File: config.mk
export PLATFORM = ihp-sg13g2
export DESIGN_NAME = imem_loader
export DESIGN_NICKNAME = d
export VERILOG_FILES = /design/src/rtl/imem_loader.sv
export SDC_FILE = /design/constraint.sdc
export NUM_CORES = 1
export LEC_CHECK = 0
export BUFFER_PORTS_ARGS = -buffer_cell sg13g2_buf_2
export CAP_MARGIN = 0
export CORE_UTILIZATION = 55
export CTS_BUF_LIST = sg13g2_buf_4
export CTS_CLUSTER_DIAMETER = 40
export CTS_CLUSTER_SIZE = 4
export DETAILED_ROUTE_END_ITERATION = 6
export GPL_ROUTABILITY_DRIVEN = 0
export PLACE_DENSITY = 0.87
export SYNTH_ARGS = -nofsm -noshare
export SYNTH_HDL_FRONTEND = slang
export SYNTH_SLANG_ARGS = --single-unit
File: constraint.sdc
create_clock -name clk -period 8.55 [get_ports clk]
set_clock_uncertainty 0.2 [all_clocks]
set_input_delay 0.4275 -clock clk [delete_from_list [all_inputs] [get_ports clk]]
set_output_delay 0.4275 -clock clk [all_outputs]
set_load 0.005 [all_outputs]
File: src/rtl/imem_loader.sv
// Instruction-memory writer: unpacks a length/data/checksum byte frame into
// little-endian 32-bit words and holds the CPU in reset until a frame verifies.
module imem_loader #(
    parameter int DEPTH_WORDS = 64,
    parameter int CNT_W       = 16
) (
    input  logic             clk,
    input  logic             reset,
    input  logic             start,
    input  logic             rx_valid,
    input  logic [7:0]       rx_data,
    output logic             rx_ready,
    output logic             we,
    output logic [31:0]      wAddr,
    output logic [31:0]      wData,
    output logic             cpu_hold,
    output logic             busy,
    output logic             done,
    output logic             err_len,
    output logic             err_chk,
    output logic [CNT_W-1:0] word_count
);

    typedef enum logic [2:0] {
        S_IDLE, S_LEN_LO, S_LEN_HI, S_DATA, S_WRITE, S_CHK, S_DONE, S_ERR
    } state_t;

    localparam logic [CNT_W-1:0] MAX_LEN = CNT_W'(DEPTH_WORDS);

    state_t           state;
    logic [CNT_W-1:0] len;
    logic [CNT_W-1:0] word_idx;
    logic [7:0]       chk_sum;
    logic [1:0]       byte_idx;
    logic [23:0]      word_buf;
    logic             xfer;
    logic [CNT_W-1:0] len_full;

    // A byte moves only when the source offers it and the current state wants one.
    assign rx_ready = (state == S_LEN_LO) || (state == S_LEN_HI) ||
                      (state == S_DATA)   || (state == S_CHK);
    assign busy     = rx_ready || (state == S_WRITE);
    assign xfer     = rx_valid && rx_ready;
    assign len_full = CNT_W'({rx_data, len[7:0]});

    always_ff @(posedge clk or posedge reset) begin
        if (reset) begin
            state      <= S_IDLE;
            len        <= '0;
            word_idx   <= '0;
            chk_sum    <= 8'd0;
            byte_idx   <= 2'd0;
            word_buf   <= 24'd0;
            we         <= 1'b0;
            wAddr      <= 32'd0;
            wData      <= 32'd0;
            cpu_hold   <= 1'b1;
            done       <= 1'b0;
            err_len    <= 1'b0;
            err_chk    <= 1'b0;
            word_count <= '0;
        end else begin
            we <= 1'b0;
            case (state)
                S_IDLE, S_DONE, S_ERR: begin
                    if (start) begin
                        state      <= S_LEN_LO;
                        cpu_hold   <= 1'b1;
                        done       <= 1'b0;
                        err_len    <= 1'b0;
                        err_chk    <= 1'b0;
                        word_count <= '0;
                    end
                end
                S_LEN_LO: begin
                    if (xfer) begin
                        len     <= CNT_W'(rx_data);
                        chk_sum <= rx_data;
                        state   <= S_LEN_HI;
                    end
                end
                S_LEN_HI: begin
                    if (xfer) begin
                        len     <= len_full;
                        chk_sum <= chk_sum + rx_data;
                        if (len_full > MAX_LEN) begin
                            err_len <= 1'b1;
                            state   <= S_ERR;
                        end else if (len_full == '0) begin
                            state <= S_CHK;
                        end else begin
                            byte_idx <= 2'd0;
                            word_idx <= '0;
                            state    <= S_DATA;
                        end
                    end
                end
                S_DATA: begin
                    if (xfer) begin
                        chk_sum  <= chk_sum + rx_data;
                        byte_idx <= byte_idx + 2'd1;
                        case (byte_idx)
                            2'd0: word_buf[7:0]   <= rx_data;
                            2'd1: word_buf[15:8]  <= rx_data;
                            2'd2: word_buf[23:16] <= rx_data;
                            default: begin
                                // Last byte goes straight into the write data register.
                                wData <= {rx_data, word_buf};
                                wAddr <= 32'({word_idx, 2'b00});
                                we    <= 1'b1;
                                state <= S_WRITE;
                            end
                        endcase
                    end
                end
                S_WRITE: begin
                    word_idx   <= word_idx + CNT_W'(1);
                    word_count <= word_count + CNT_W'(1);
                    if (word_idx + CNT_W'(1) == len) state <= S_CHK;
                    else                             state <= S_DATA;
                end
                S_CHK: begin
                    if (xfer) begin
                        chk_sum <= chk_sum + rx_data;
                        if (chk_sum + rx_data == 8'd0) begin
                            done     <= 1'b1;
                            cpu_hold <= 1'b0;
                            state    <= S_DONE;
                        end else begin
                            err_chk <= 1'b1;
                            state   <= S_ERR;
                        end
                    end
                end
                default: state <= S_IDLE;
            endcase
        end
    end

endmodule

File: ihp-sg13g2_excerpts/config.mk
# Excerpt of ihp-sg13g2/config.mk
# A value set with ?= is a default, which the design's own settings replace.
export DONT_USE_CELLS += \
sg13g2_lgcp_1 \
sg13g2_sighold \
sg13g2_slgcp_1 \
sg13g2_dfrbp_2
export MIN_ROUTING_LAYER    ?= Metal2
export MAX_ROUTING_LAYER    ?= Metal5
File: ihp-sg13g2_excerpts/tech.lef
# Excerpt of ihp-sg13g2/lef/sg13g2_tech.lef
LAYER Metal1
  TYPE ROUTING ;
  DIRECTION HORIZONTAL ;
  PITCH 0.42 ;
  WIDTH 0.16 ;
END Metal1
LAYER Metal2
  TYPE ROUTING ;
  DIRECTION VERTICAL ;
  PITCH 0.48 ;
  WIDTH 0.20 ;
END Metal2
LAYER Metal3
  TYPE ROUTING ;
  DIRECTION HORIZONTAL ;
  PITCH 0.42 ;
  WIDTH 0.20 ;
END Metal3
LAYER Metal4
  TYPE ROUTING ;
  DIRECTION VERTICAL ;
  PITCH 0.48 ;
  WIDTH 0.20 ;
END Metal4
LAYER Metal5
  TYPE ROUTING ;
  DIRECTION HORIZONTAL ;
  PITCH 0.42 ;
  WIDTH 0.20 ;
END Metal5
# Excerpt of ihp-sg13g2/lef/sg13g2_stdcell.lef
SITE CoreSite
  CLASS CORE ;
  SIZE 0.48 BY 3.78 ;
END CoreSite
File: ihp-sg13g2_excerpts/setRC.tcl
# Excerpt of ihp-sg13g2/setRC.tcl
# kohm/um and pF/um, for estimates until the routed wires are extracted.
set_layer_rc -layer Metal2 -resistance 2.53519E-03 -capacitance 1.69121E-04
set_layer_rc -layer Metal3 -resistance 1.54329E-03 -capacitance 1.82832E-04
set_layer_rc -layer Metal4 -resistance 6.31424E-04 -capacitance 1.66454E-04
set_layer_rc -layer Metal5 -resistance 6.84051E-04 -capacitance 8.57431E-05
set_wire_rc -signal -resistance 2.07259E-03 -capacitance 1.73072E-04
set_wire_rc -clock -resistance 2.48603E-03 -capacitance 1.44812E-04
File: ihp-sg13g2_excerpts/cells.lib
/* An excerpt, not the whole library; the values are those that the flow read. It holds, for a
   selection of cell families, the type with the most total area after synthesis of run 1. It also
   covers part of the worst setup path after synthesis of run 1. Delay tables are given for some
   arcs of that path. Where several tables fit an arc's edges, the slowest sets its delay; tables
   that set no delay on this path are left out. Everything else is left out. */
/* ihp-sg13g2/lib/sg13g2_stdcell_typ_1p20V_25C.lib */
library (sg13g2_stdcell_typ_1p20V_25C) {
  delay_model : table_lookup;
  capacitive_load_unit (1,pf);
  leakage_power_unit : "1pW";
  time_unit : "1ns";
  voltage_unit : "1V";
  nom_temperature : 25;
  nom_voltage : 1.2;
  operating_conditions (sg13g2_stdcell_typ_1p20V_25C) {
    process : 1;
    temperature : 25;
    voltage : 1.2;
  }
  lu_table_template (TIMING_DELAY_7x7ds1) {
    variable_1 : input_net_transition;
    variable_2 : total_output_net_capacitance;
  }
  cell (sg13g2_a221oi_1) {
    area : 14.5152;
    pin (Y) {
      direction : "output";
      function : "!((A1*A2)+(B1*B2)+C1)";
      timing () {
        related_pin : "A2";
        timing_sense : negative_unate;
        timing_type : combinational;
        when : "(A1 * B1 * !B2 * !C1)";
        cell_rise (TIMING_DELAY_7x7ds1) {
          index_1 ("0.0186, 0.0966, 0.174, 0.3294, 0.6408, 1.263, 2.5074");
          index_2 ("0.001, 0.0234, 0.039, 0.0648, 0.108, 0.18, 0.3");
          values ( \
            "0.118621, 0.318279, 0.455509, 0.682144, 1.06126, 1.69295, 2.74547", \
            "0.148888, 0.349803, 0.48724, 0.714417, 1.09371, 1.72585, 2.77782", \
            "0.16945, 0.373222, 0.510878, 0.738071, 1.11769, 1.74922, 2.80309", \
            "0.200227, 0.415539, 0.554807, 0.782205, 1.16219, 1.79458, 2.84683", \
            "0.241427, 0.486626, 0.633852, 0.867223, 1.24912, 1.88153, 2.93511", \
            "0.2868, 0.592015, 0.759565, 1.01333, 1.41199, 2.05194, 3.10514", \
            "0.339234, 0.742133, 0.949066, 1.24206, 1.68704, 2.36914, 3.44898" \
          );
        }
      }
    }
    pin (A1) {
      direction : "input";
      capacitance : 0.00296655;
    }
    pin (A2) {
      direction : "input";
      capacitance : 0.00300247;
    }
    pin (B1) {
      direction : "input";
      capacitance : 0.00292453;
    }
    pin (B2) {
      direction : "input";
      capacitance : 0.00302059;
    }
    pin (C1) {
      direction : "input";
      capacitance : 0.0028559;
    }
  }
  cell (sg13g2_buf_1) {
    area : 7.2576;
    cell_leakage_power : 110.317;
    pin (X) {
      direction : "output";
      function : "A";
    }
    pin (A) {
      direction : "input";
      capacitance : 0.00226339;
    }
  }
  cell (sg13g2_dfrbpq_1) {
    area : 48.9888;
    cell_leakage_power : 510.516;
    pin (Q) {
      direction : "output";
      function : "IQ";
    }
    pin (CLK) {
      direction : "input";
      capacitance : 0.00276968;
    }
    pin (D) {
      direction : "input";
      capacitance : 0.00141962;
    }
    pin (RESET_B) {
      direction : "input";
      capacitance : 0.00508666;
    }
    ff (IQ,IQN) {
      clear : "RESET_B'";
      clocked_on : "CLK";
      next_state : "D";
    }
  }
  cell (sg13g2_mux2_1) {
    area : 18.144;
    cell_leakage_power : 246.339;
    pin (X) {
      direction : "output";
      function : "(!S*A0)+(S*A1)";
    }
    pin (A0) {
      direction : "input";
      capacitance : 0.00278055;
    }
    pin (A1) {
      direction : "input";
      capacitance : 0.00288461;
    }
    pin (S) {
      direction : "input";
      capacitance : 0.00505031;
    }
  }
  cell (sg13g2_nand2_1) {
    area : 7.2576;
    cell_leakage_power : 81.2456;
    pin (Y) {
      direction : "output";
      function : "!(A*B)";
      timing () {
        related_pin : "A";
        timing_sense : negative_unate;
        timing_type : combinational;
        cell_fall (TIMING_DELAY_7x7ds1) {
          index_1 ("0.0186, 0.0966, 0.174, 0.3294, 0.6408, 1.263, 2.5074");
          index_2 ("0.001, 0.0234, 0.039, 0.0648, 0.108, 0.18, 0.3");
          values ( \
            "0.0301493, 0.124142, 0.187883, 0.29313, 0.469409, 0.762919, 1.25192", \
            "0.0529312, 0.165599, 0.230177, 0.335584, 0.511926, 0.805905, 1.2946", \
            "0.0657727, 0.201198, 0.27019, 0.377409, 0.55381, 0.84744, 1.33675", \
            "0.083334, 0.257155, 0.338092, 0.455491, 0.636576, 0.930417, 1.41947", \
            "0.108238, 0.339725, 0.442995, 0.58445, 0.789091, 1.09727, 1.58804", \
            "0.142924, 0.458353, 0.594399, 0.778627, 1.03151, 1.38982, 1.91688", \
            "0.191579, 0.617376, 0.80621, 1.05328, 1.38733, 1.84044, 2.47157" \
          );
        }
      }
    }
    pin (A) {
      direction : "input";
      capacitance : 0.00288593;
    }
    pin (B) {
      direction : "input";
      capacitance : 0.00297812;
    }
  }
  cell (sg13g2_o21ai_1) {
    area : 9.072;
    cell_leakage_power : 126.64;
    pin (Y) {
      direction : "output";
      function : "!((A1+A2)*B1)";
    }
    pin (A1) {
      direction : "input";
      capacitance : 0.00337155;
    }
    pin (A2) {
      direction : "input";
      capacitance : 0.0033406;
    }
    pin (B1) {
      direction : "input";
      capacitance : 0.00320963;
    }
  }
  cell (sg13g2_or3_1) {
    area : 12.7008;
    pin (X) {
      direction : "output";
      function : "(A+B+C)";
      timing () {
        related_pin : "B";
        timing_sense : positive_unate;
        timing_type : combinational;
        cell_fall (TIMING_DELAY_7x7ds1) {
          index_1 ("0.0186, 0.0966, 0.174, 0.3294, 0.6408, 1.263, 2.5074");
          index_2 ("0.001, 0.0234, 0.039, 0.0648, 0.108, 0.18, 0.3");
          values ( \
            "0.128107, 0.203094, 0.240933, 0.300179, 0.396809, 0.556906, 0.823261", \
            "0.156272, 0.231527, 0.269774, 0.328907, 0.425563, 0.585704, 0.852069", \
            "0.177169, 0.254006, 0.292505, 0.351961, 0.448708, 0.608977, 0.87564", \
            "0.209146, 0.28931, 0.328312, 0.388304, 0.485781, 0.645965, 0.91237", \
            "0.253286, 0.340232, 0.380473, 0.440705, 0.538595, 0.699444, 0.966367", \
            "0.31122, 0.411361, 0.453286, 0.516435, 0.613602, 0.774322, 1.04102", \
            "0.38955, 0.50993, 0.557556, 0.623937, 0.725409, 0.886033, 1.15326" \
          );
        }
      }
    }
    pin (A) {
      direction : "input";
      capacitance : 0.00259423;
    }
    pin (B) {
      direction : "input";
      capacitance : 0.00252763;
    }
    pin (C) {
      direction : "input";
      capacitance : 0.00240308;
    }
  }
}
======== Yosys cells after proc, flatten, opt, wreduce, memory -nomap -nowiden ========
Index checks and enable logic that the tools add are counted.
Widths: inputs -> output; s select.
word-level totals
  flip-flop bits (word level) ............. 138
  input port bits ......................... 12
  output and inout port bits .............. 87
  logic and storage cells ................. 124
operators by class
  add/subtract/negate cells ............... 4
  order comparisons ....................... 1
  eq/ne operators ......................... 22
  muxes and demuxes ....................... 45
  bitwise logic cells ..................... 2
  reduce and logical (&&, ||, !) cells .... 33
operator list
  cell                   number
  $mux 16                6
  $pmux 16 s2            3
  $add 16x1->16 const B  2
  $mux 3                 9
  $reduce_and 3->1       7
  $ne 2x2->1 const B     9
  $pmux 3 s6             1
  $eq 16x16->1           1
  $gt 16x7->1 const B    1
  $logic_not 16->1       1
  $mux 8                 2
  $pmux 8 s2             1
  $reduce_and 4->1       4
  $mux 1                 14
  $reduce_bool 2->1      7
  $eq 3x3->1 const B     4
  $reduce_or 3->1        3
  $add 8x8->8            1
  $logic_not 8->1        1
  $mux 2                 4
  $pmux 1 s2             4
  $eq 3x2->1 const B     2
  $ne 2x1->1 const B     3
  $reduce_and 6->1       1
  other kinds (12)       16

======== Depth between registers and ports, before layout ========
Gate-level depths: netlist of run 1.
  depth in word-level cells ............... 7
  gate-level depth with buffers ........... 11

======== Least setup slack after synthesis of run 1 ========
No wires, ideal clock.
  kind .................................... input port to flip-flop
  start point ............................. input port rx_data[3]
  end point ............................... register cpu_hold
  arrival time ............................ 1,621 ps
  required time ........................... 8,218 ps
  path slack .............................. 6,597 ps
  stages on the path ...................... 9
  path buffers ............................ 1
  path through ............................ buf_2 and2_1 o21ai_1 a221oi_1 nand2_1 a21oi_1 xnor2_1 or3_1 o21ai_1
between the ends
  longest elaborated chain between the ends .. 4
RTL lines
  element                            RTL line  source
  start: declaration                 11        input logic [7:0] rx_data,
  $add 8x8->8                        125       if (chk_sum + rx_data == 8'd0) begin
  $logic_not 8->1                    125
  $ne 2x1->1 (no source line)        n/a
  $reduce_and 4->1 (no source line)  n/a
  end signal: assignment             57        cpu_hold <= 1'b1;
  end signal: assignment             68        cpu_hold <= 1'b1;
  end signal: assignment             127       cpu_hold <= 1'b0;
  end: declaration                   16        output logic cpu_hold,
No other way between the ends.
A chain may end at the register's enable or synchronous reset.

======== Worst setup path after layout of run 1 ========
  start point ............................. register state[2]
  end point ............................... register wData[16]
between the ends
  longest elaborated chain between the ends .. 6
  elaborated cells on any way between the ends .. 9
  classes of those cells .................. eq/ne: 4; reduce/logical: 5
RTL lines
  element                                   RTL line  source
  start: declaration                        30        state_t state;
  start signal: assignment                  48        state <= S_IDLE;
  start signal: assignment                  67        state <= S_LEN_LO;
  start signal: assignment                  79        state <= S_LEN_HI;
  $eq 3x1->1 or $eq 3x2->1 (tied branches)  40        assign rx_ready = (state == S_LEN_LO) || (state == S_LEN_HI) ||
  $logic_or 1x1->1 (2 in series)            40
  $logic_or 1x1->1                          41        (state == S_DATA) || (state == S_CHK);
  $logic_and 1x1->1                         43        assign xfer = rx_valid && rx_ready;
  $reduce_and 3->1 (no source line) (*)     n/a
  end signal: assignment                    108       wData <= {rx_data, word_buf};
  end: declaration                          15        output logic [31:0] wData,
Every way passes the cells marked *; elsewhere a longest branch is shown, timed or not.

======== Use of the excerpt's cells after synthesis of run 1 ========
cells by type
  library cell                   number  area (sq um)
  dfrbpq_1                       138     6,760.5
  mux2_1                         86      1,560.4
  o21ai_1                        85      771.1
  buf_1                          68      493.5
  nand2_1                        46      333.8
  a221oi_1                       9       130.6
  or3_1                          3       38.1
  types not in the excerpt (25)  297     2,920.6
  total                          732     13,008.6

======== Slew, load and delay along the worst setup path after synthesis of run 1 ========
No wires, ideal clock.
start of the path
  kind .................................... input port to flip-flop
  arrival at the input port ............... 0.4275 ns
arcs
  library cell  arc      edge in and out  slew at the input (ns)  load capacitance (pF)  cell delay (ns)  output arrival (ns)
  buf_2         A to X   rise to rise     0.0000                  0.0157                 0.0696           0.4970
  and2_1        A to X   rise to rise     0.0428                  0.0094                 0.1024           0.5994
  o21ai_1       A1 to Y  rise to fall     0.0519                  0.0113                 0.1030           0.7024
  a221oi_1      A2 to Y  fall to rise     0.0866                  0.0121                 0.2447           0.9471
  nand2_1       A to Y   rise to fall     0.2192                  0.0112                 0.1376           1.0848
  a21oi_1       A1 to Y  fall to rise     0.1076                  0.0171                 0.1753           1.2601
  xnor2_1       A to Y   rise to fall     0.1674                  0.0056                 0.1178           1.3779
  or3_1         B to X   fall to fall     0.0667                  0.0066                 0.1641           1.5420
  o21ai_1       A1 to Y  fall to rise     0.0451                  0.0014                 0.0794           1.6215
end of the path
  arrival time ............................ 1.6215 ns
  required time ........................... 8.2180 ns
  path slack .............................. 6.5966 ns

==> results of run 1 <==
## critical path, cell delays in order, from the launching register on
cell and delay (ps):
dfrbpq_1 240, nor2b_1 140, nand2b_1 140, nor2_1 310, buf_1 280, buf_1 230, buf_1 210, buf_1 240
mux2_1 210
## worst max path at each step
| stage | cells past startpoint | to | from | slack, ps |
|---|---|---|---|---|
| after floorplan | 1 | byte_idx[0] | reset | 5360 |
| after global placement | 9 | wData[31] | rx_valid | 6080 |
| after detailed placement | 9 | wData[23] | rx_valid | 5960 |
| after CTS | 8 | wData[16] | state[2] | 6220 |
| after global routing | 8 | wData[17] | state[2] | 6040 |
| final | 8 | wData[16] | state[2] | 6220 |
## synthesized netlist by cell type, types with 6 or more instances
library cell	instances
a21o_1	14
a21oi_1	34
a221oi_1	9
a22oi_1	16
and2_1	16
buf_1	68
buf_2	8
dfrbpq_1	138
inv_1	35
mux2_1	86
nand2_1	46
nand2b_1	13
nand3_1	28
nand3b_1	6
nor2_1	39
nor2b_1	7
nor3_1	20
nor4_1	10
o21ai_1	85
xnor2_1	13
xor2_1	10
## power by group
group,internal [uW],switching [uW],total (uW)
registers,1170,108,1280
logic,277,273,550
clock network,212,171,384
total,1660,552,2210
## per-stage QoR
stage | cells | setup WS [ps] | power, uW
2_1_floorplan | 747 | 5359 | 1676
3_3_place_gp | 812 | 6076 | 1813
3_5_place_dp | 812 | 5959 | 1837
4_1_cts | 871 | 6220 | 2217
5_1_grt | 871 | 6042 | 2326
6_report | 871 | 6223 | 2213
## cells by family after synthesis
family / count (synthesis) / share of synthesized area
flops: 138 / 0.5197
compound gates: 158 / 0.1200
xor+xnor: 23 / 0.02566
buf+inv: 119 / 0.07225
other cells: 1 / 0.0005579
mux: 86 / 0.1199
simple gates: 207 / 0.1418
## layer usage
| layer | routed length (microns) | part of all wire | vias to the layer above |
|---|---|---|---|
| Metal5 | 0 | 0 | - |
| Metal4 | 983 | 0.042 | 0 |
| Metal2 | 12210 | 0.52 | 2546 |
| Metal1 | - | - | 2874 |
| Metal3 | 10350 | 0.44 | 165 |
## cell type report
class | count | share of cell area
flip-flops and latches | 138 | 0.4706
multi-input cells | 474 | 0.3691
repair buffers | 149 | 0.08564
clock buffers | 49 | 0.04951
inverters | 35 | 0.01326
tie cells | 16 | 0.008084
clock inverters | 10 | 0.003789
## flip-flops by register name, summed over array words and instances, names as in the netlist
name / count
word_buf: 24
we: 1
chk_sum: 8
wData: 32
len: 16
err_chk: 1
done: 1
wAddr: 16
state: 3
byte_idx: 2
cpu_hold: 1
err_len: 1
word_idx: 16
word_count: 16
==> flow_metrics.env, run 1 <==
export IMPL_drive_gt1_frac=0.1527
export IMPL_synth_area_top_cells="dfrbpq_1 (52%), mux2_1 (12%), o21ai_1 (5.9%)"
export IMPL_syn_to_final_growth_pct=10.42
export IMPL_worst_ep_required_time_ps=8610
export IMPL_drt_iter0_markers=426
export IMPL_wire_per_inst_microns=27.04
export IMPL_grt_use_metal4=0.002880
export IMPL_final_cell_mix="dfrbpq_1 (138), mux2_1 (86), o21ai_1 (85)"
export IMPL_ioPinCount=99
export IMPL_grt_use_metal2=0.2224
export IMPL_grt_max_degree=17
export IMPL_cap_viol_max_count=0
export IMPL_synth_seq_cells=138
export IMPL_nFillCells=1140
export IMPL_rsz0062_at_grt="no"
export IMPL_whs_path_depth=2
export IMPL_clk_pin_slew_ps=40
export IMPL_hold_ws_ps=54.30
export IMPL_leakage_uw=0.6357
export IMPL_vdd_drop_max_v=0.002802
export IMPL_endpoint_kind="register"
export IMPL_wl_microns=23550
export IMPL_multiInputGateArea_sq_um=5302
export IMPL_critPathMaxFanout=8
export IMPL_grt_busiest_layer="Metal2"
export IMPL_avgSynthCellArea_sq_um=17.77
export IMPL_final_area_sq_um=14360
export IMPL_die_area_sq_um=35640
export IMPL_row_count=40
export IMPL_placed_area_sq_um=13600
export IMPL_cts_resized=0
export IMPL_cts_buffer_depth=3
export IMPL_diodes=0
export IMPL_grtUsagemetal3=0.1390
export IMPL_antenna_found_initial=0
export IMPL_r2r_start="state[2]"
export IMPL_crit_type="reg -> reg"
export IMPL_dr_total_vias=5585
export IMPL_setup_viol=0
export IMPL_vias_per_cell=6.412
export IMPL_startpoint_type="register"
export IMPL_ys_seq_area_frac=0.5197
export IMPL_fin_nets=875
export IMPL_min_period_over_period=0.2722
export IMPL_min_to="wData[27]"
export IMPL_port_buffers=82
export IMPL_clk_latency_ps=390
export IMPL_synthCells=732
export IMPL_ctsHtreeMaxLevel=5
export IMPL_start_util=0.5619
export IMPL_die_h_microns=188.8
export IMPL_outcome="finished with violations"
export IMPL_cts_buffers=49
export IMPL_r2r_end="wData[16]"
export IMPL_p_per_area_nw_per_um2=154.1
export IMPL_grt_pass1_wl_microns=37210
export IMPL_cp_arrival_ps=2390
export IMPL_drc_errors=0
export IMPL_synth_area_sq_um=13010
export IMPL_hp_class="in -> reg"
export IMPL_final_util=0.6205
export IMPL_fanout_violations=1
export IMPL_yosysTopAreaCell="dfrbpq_1"
export IMPL_die_w_microns=188.8
export IMPL_grt_pass1_vias=5494
export IMPL_violations="fanout limit"
export IMPL_final_common_cell="dfrbpq_1"
export IMPL_report_final_slew_viol_count=0
export IMPL_nWellTaps=0
export IMPL_ff_latch_area_sq_um=6760
export IMPL_gr_total_overflow=0
export IMPL_synth_flop_cell="dfrbpq_1"
export IMPL_hp_start="rx_data[3]"
export IMPL_r2r_cells=8
export IMPL_hold_violations=0
export IMPL_max_slew_margin=0.7160
export IMPL_antenna_left=0
export IMPL_grt_total_usage=0.08868
export IMPL_synthDistinctLibCells=32
export IMPL_yosys_area_top_type_share=0.5197
export IMPL_regToRegSetupSlack_ps=6220
export IMPL_hpwl_microns=17410
export IMPL_cts_tree="built"
export IMPL_fmaxAchievable_mhz=429.7
export IMPL_core_area_sq_um=23150
export IMPL_yosys_warnings=1
export IMPL_cts_sinks=138
export IMPL_post_cts_setup_buffers=0
export IMPL_fin_setup_tns_ps=0
export IMPL_min_period_ps=2327
export IMPL_worst_slew_pin_slew_ps=712.0
export IMPL_dr_pass1_iters=4
export IMPL_root_buffer="buf_4"
export IMPL_cts_hold_buffers=0
Power figures use the tool's default switching activity.
==> run 2, diff against run 1 <==
--- a/config.mk
+++ b/config.mk
@@ -5,6 +5,7 @@
 export SDC_FILE = /design/constraint.sdc
 export NUM_CORES = 1
 export LEC_CHECK = 0
+export ABC_AREA = 1
 export BUFFER_PORTS_ARGS = -buffer_cell sg13g2_buf_2
 export CAP_MARGIN = 0
 export CORE_UTILIZATION = 55
@@ -13,7 +14,7 @@
 export CTS_CLUSTER_SIZE = 4
 export DETAILED_ROUTE_END_ITERATION = 6
 export GPL_ROUTABILITY_DRIVEN = 0
-export PLACE_DENSITY = 0.87
+export PLACE_DENSITY = 0.88
 export SYNTH_ARGS = -nofsm -noshare
 export SYNTH_HDL_FRONTEND = slang
 export SYNTH_SLANG_ARGS = --single-unit
==> constraint.sdc (replaced) <==
create_clock -name clk -period 2.3 [get_ports clk]
set_clock_uncertainty 0.2 [all_clocks]
set_input_delay 0.115 -clock clk [delete_from_list [all_inputs] [get_ports clk]]
set_output_delay 0.115 -clock clk [all_outputs]
set_load 0.005 [all_outputs]
==> flow_metrics.env, run 2 <==
export IMPL_grt_total_usage=0.08829
export IMPL_fmaxAchievable_mhz=475.4
export IMPL_core_area_sq_um=21030
export IMPL_hp_class="reg -> reg"
export IMPL_worstSetupStartpoint="word_idx[0]"
export IMPL_grt_max_degree=17
export IMPL_antenna_left=0
export IMPL_gr_total_overflow=0
export IMPL_largest_register="wData"
export IMPL_min_period_ps=2103
export IMPL_fin_setup_tns_ps=0
export IMPL_cts_buffer_depth=3
export IMPL_max_slew_margin=0.8627
export IMPL_synthCells=719
export IMPL_synthDistinctLibCells=30
export IMPL_startpoint_type="register"
export IMPL_vias_per_cell=5.872
export IMPL_die_w_microns=181.8
export IMPL_row_count=38
export IMPL_vdd_drop_max_v=0.009073
export IMPL_leakage_uw=0.5404
export IMPL_cts_resized=0
export IMPL_violations="fanout limit"
export IMPL_final_area_sq_um=13730
export IMPL_antenna_found_initial=0
export IMPL_p_per_area_nw_per_um2=587.4
export IMPL_synth_seq_cells=138
export IMPL_r2r_start="word_idx[0]"
export IMPL_hp_start="word_count[15]"
export IMPL_synth_area_sq_um=11860
export IMPL_fin_nets=903
export IMPL_start_util=0.5638
export IMPL_grt_pass1_wl_microns=34180
export IMPL_outcome="finished with violations"
export IMPL_final_common_cell="nand2_1"
export IMPL_drc_errors=0
export IMPL_syn_to_final_growth_pct=15.79
export IMPL_fanout_violations=1
export IMPL_ys_seq_area_frac=0.5703
export IMPL_drive_gt1_frac=0.1724
export IMPL_ctsHtreeMaxLevel=5
export IMPL_die_area_sq_um=33060
export IMPL_diodes=0
export IMPL_report_final_slew_viol_count=0
export IMPL_worst_slew_pin_slew_ps=344.2
export IMPL_hold_violations=0
export IMPL_critPathMaxFanout=8
export IMPL_crit_type="reg -> reg"
export IMPL_cts_sinks=138
export IMPL_wl_microns=21590
export IMPL_synth_most_common_cell="nand2_1"
export IMPL_cts_tree="built"
export IMPL_largest_reg_flops=32
export IMPL_yosysTopAreaCell="dfrbpq_1"
export IMPL_nWellTaps=0
export IMPL_yosys_area_top_type_share=0.5703
export IMPL_largestRegisters="wData: 32 flops, word_buf: 24 flops"
export IMPL_final_cell_mix="nand2_1 (145), dfrbpq_1 (138), o21ai_1 (95)"
export IMPL_synth_area_top_cells="dfrbpq_1 (57%), nand2_1 (8.9%), o21ai_1 (7.3%)"
export IMPL_rsz0062_at_grt="no"
export IMPL_root_buffer="buf_4"
export IMPL_hpwl_microns=15970
export IMPL_drt_iter0_markers=235
export IMPL_die_h_microns=181.8
export IMPL_synth_flop_cell="dfrbpq_1"
export IMPL_ioPinCount=99
export IMPL_dr_total_vias=5279
export IMPL_placed_area_sq_um=12700
export IMPL_dr_pass1_iters=4
export IMPL_setup_viol=0
export IMPL_yosys_warnings=1
export IMPL_clk_latency_ps=370
export IMPL_grt_pass1_vias=5313
export IMPL_worst_ep_required_time_ps=2340
export IMPL_port_buffers=82
export IMPL_endpoint_kind="register"
export IMPL_clk_pin_slew_ps=40
export IMPL_cap_viol_max_count=0
export IMPL_cp_arrival_ps=2150
export IMPL_synth_commonest_cells="nand2_1 (145), dfrbpq_1 (138), o21ai_1 (95)"
export IMPL_wire_per_inst_microns=24.02
export IMPL_cts_buffers=49
export IMPL_avgSynthCellArea_sq_um=16.49
export IMPL_min_period_over_period=0.9145
-- run 2: cell count changes after synthesis, sizes merged, moves of 13 or more --
cell,previous run,this run
inv,35,86
buf,84,44
a21o,14,0
nand2,46,151
nand2b,13,0
and2,16,2
mux2,86,25
-- run 2: worst paths after layout --
kind                       slack, ps  depth (start not counted)        endpoint
setup / recovery                 200                         12        state[2]
hold / removal                    90                          1  word_count[15]
setup reg to reg                 200                         12        state[2]
hold reg to reg                   90                          1  word_count[15]
max in group asynchronous       1050                          6          len[2]
min in group asynchronous        170                          3    word_buf[20]
-- run 2: cell families after synthesis --
logic type             after synthesis  share of synthesized area
flip-flops                         138                     0.5703
multiplexers                        25                    0.03826
AND/OR/NAND/NOR                    268                     0.1844
AO/OA/AOI/OAI                      130                     0.1005
buffers and inverters              130                    0.07285
other                                1                  0.0006122
XOR/XNOR                            27                    0.03306
-- run 2: routing by layer --
metal / routed length [microns] / global-route usage / up-vias / share of wire
Metal3: 9737 / 0.1371 / 113 / 0.45
Metal5: 0 / 0 / - / 0
Metal1: - / - / 2770 / -
Metal2: 11190 / 0.2260 / 2396 / 0.52
Metal4: 661 / 0 / 0 / 0.031
-- run 2: stage by stage --
step                setup WS [ps]  total power [uW]  cells  hold WS, ps  utilization
floorplan                   486.7              6032    734        14.39            -
CTS                         214.9              8072    897        89.86       0.6520
detailed placement          257.5              6617    823        79.18       0.6040
global route                43.04              8514    899        101.0       0.6528
global placement            338.7              6534    823        73.54       0.6040
finish                      196.6              8064    899        85.93       0.6528
-- run 2: final cells by class --
type                            instances  area [sq um]
Clock buffer                           49         711.2
Clock inverter                         10         54.43
Fill cell                            1005          7301
Inverter                               86         475.4
Multi-Input combinational cell        450          4224
Sequential cell                       138          6760
Tie cell                               16         116.1
Timing Repair Buffer                  150          1386
-- run 2: critical path: stages, from the launching register on --
cell,delay (ps)
dfrbpq_1,280
nand3_1,210
nor3_2,120
nand4_1,110
buf_2,120
nor3_2,110
nand4_1,240
nand2_1,70
nand2_1,90
xnor2_1,90
nor2b_2,120
nand4_1,120
a21oi_1,90
-- run 2: power breakdown --
group          internal (uW)  total (uW)  switching (uW)
Clock                    789        1430             639
Combinational            777        1890            1120
Sequential              4380        4740             360
-- run 2: timing repair --
action                                 4_1_cts  5_1_grt
hold buffers                                15        0
endpoints found under the hold margin       70        0
setup endpoints to repair                    0        1
setup buffers                                0        2
==> run 3, diff against run 2 <==
--- a/config.mk
+++ b/config.mk
@@ -8,6 +8,7 @@
 export ABC_AREA = 1
 export BUFFER_PORTS_ARGS = -buffer_cell sg13g2_buf_2
 export CAP_MARGIN = 0
+export CORE_MARGIN = 22
 export CORE_UTILIZATION = 55
 export CTS_BUF_LIST = sg13g2_buf_4
 export CTS_CLUSTER_DIAMETER = 40
==> flow_metrics.env, run 3 (synthesis results as in run 2) <==
export IMPL_fin_setup_tns_ps=0
export IMPL_critPathMaxFanout=8
export IMPL_core_area_sq_um=21030
export IMPL_report_final_slew_viol_count=0
export IMPL_dr_pass1_iters=4
export IMPL_drive_gt1_frac=0.1682
export IMPL_hp_class="reg -> reg"
export IMPL_fin_nets=902
export IMPL_wire_per_inst_microns=25.19
export IMPL_hp_start="wAddr[15]"
export IMPL_vias_per_cell=5.837
export IMPL_cp_arrival_ps=2180
export IMPL_max_slew_margin=0.8758
export IMPL_worst_ep_required_time_ps=2360
export IMPL_cts_buffers=49
export IMPL_row_count=38
export IMPL_placed_area_sq_um=12690
export IMPL_grt_pass1_vias=5307
export IMPL_nWellTaps=0
export IMPL_endpoint_kind="register"
export IMPL_syn_to_final_growth_pct=15.67
export IMPL_p_per_area_nw_per_um2=591.5
export IMPL_start_util=0.5638
export IMPL_ctsHtreeMaxLevel=5
export IMPL_largestRegisters="wData: 32 flops, word_buf: 24 flops"
export IMPL_diodes=0
export IMPL_outcome="finished with violations"
export IMPL_cts_sinks=138
export IMPL_finalPower_uw=8112
export IMPL_min_to="wAddr[15]"
export IMPL_r2r_start="word_idx[0]"
export IMPL_die_area_sq_um=36410
export IMPL_worst_slew_pin_slew_ps=311.4
export IMPL_cts_resized=0
export IMPL_startpoint_type="register"
export IMPL_antenna_left=0
export IMPL_die_h_microns=190.8
export IMPL_cts_tree="built"
export IMPL_setup_viol=0
export IMPL_grt_max_degree=17
export IMPL_whs_path_depth=2
export IMPL_final_common_cell="nand2_1"
export IMPL_leakage_uw=0.5421
export IMPL_crit_type="reg -> reg"
export IMPL_hpwl_microns=16760
export IMPL_nFillCells=1005
export IMPL_drt_iter0_markers=220
export IMPL_wl_microns=22620
export IMPL_grt_use_metal4=0.002710
export IMPL_die_w_microns=190.8
export IMPL_rsz0062_at_grt="no"
export IMPL_final_cell_mix="nand2_1 (145), dfrbpq_1 (138), o21ai_1 (95)"
export IMPL_largest_reg_flops=32
export IMPL_fanout_violations=1
export IMPL_final_util=0.6521
export IMPL_r2r_cells=11
export IMPL_final_area_sq_um=13710
export IMPL_vdd_drop_max_v=0.01321
export IMPL_cts_buffer_depth=3
export IMPL_largest_register="wData"
export IMPL_gr_total_overflow=0
export IMPL_dr_total_vias=5242
export IMPL_grtUsagemetal3=0.1320
export IMPL_violations="fanout limit"
export IMPL_grt_pass1_wl_microns=35510
export IMPL_root_buffer="buf_4"
export IMPL_dr_wl_metal4_microns=547
export IMPL_hold_violations=0
export IMPL_grt_total_usage=0.08464
export IMPL_wl_metal2_microns=12070
export IMPL_grt_busiest_layer="Metal2"
export IMPL_port_buffers=82
export IMPL_min_period_ps=2114
export IMPL_clk_pin_slew_ps=40
export IMPL_cap_viol_max_count=0
export IMPL_drc_errors=0
export IMPL_min_period_over_period=0.9193
export IMPL_regToRegSetupSlack_ps=190
export IMPL_r2r_end="state[2]"
export IMPL_grt_use_metal2=0.2136
export IMPL_antenna_found_initial=0
export IMPL_wl_metal3_microns=10010
export IMPL_ioPinCount=99
export IMPL_clk_latency_ps=390
export IMPL_fmaxAchievable_mhz=473.0
-- run 3: cell count changes in the layout (fill, tap and decap cells not counted), sizes merged --
cell and change:
buf -1
-- run 3: area by class of cell --
cell class,count,area [sq um],area share
sequential,138,6760,0.4930
clock buffer,49,711.2,0.05187
clock inverter,10,54.43,0.003969
inverter,86,475.4,0.03467
multi-input combinational,450,4224,0.3080
timing repair buffer,149,1372,0.1000
tie,16,116.1,0.008468
-- run 3: worst max-delay path, stage by stage, from the launching register on --
cell and delay [ps]:
dfrbpq_1 280, nand3_1 210, nor3_2 130, nand4_1 220
nor3_2 160, nand4_1 230, nand2_1 80, nand2_1 100
xnor2_1 90, nor2b_2 130, nand4_1 100, a21oi_1 80
-- run 3: power by group --
| group | switching, uW | internal [uW] |
|---|---|---|
| registers | 367 | 4380 |
| clock network | 646 | 789 |
| logic | 1150 | 777 |
-- run 3: routing by layer --
metal	vias up	share of wire
Metal4	0	0.024
Metal3	93	0.44
Metal1	2770	-
Metal5	-	0
Metal2	2379	0.53
-- run 3: how the worst max path moves through the flow --
stage	from	endpoint	slack (ps)	cells after the start
after floorplan	word_idx[0]	state[2]	490	12
final	word_idx[0]	state[2]	190	11
after global placement	word_idx[0]	state[1]	370	12
after detailed placement	word_idx[0]	state[2]	220	11
after CTS	word_idx[0]	state[1]	200	12
after global routing	word_idx[0]	state[2]	10	11
-- run 3: metrics by stage --
step                hold slack, ps  cells  setup WS, ps
finish                       90.16    898         185.7
global route                 101.9    898         9.538
CTS                          91.90    896         204.2
detailed placement           80.69    822         220.3
global placement             74.27    822         365.4
floorplan                    14.39    734         486.7
-- run 3: what timing repair did --
item	CTS	global route
endpoints found under the setup margin	0	2
setup buffers	0	2
hold buffers	15	0
hold endpoints to repair	75	0
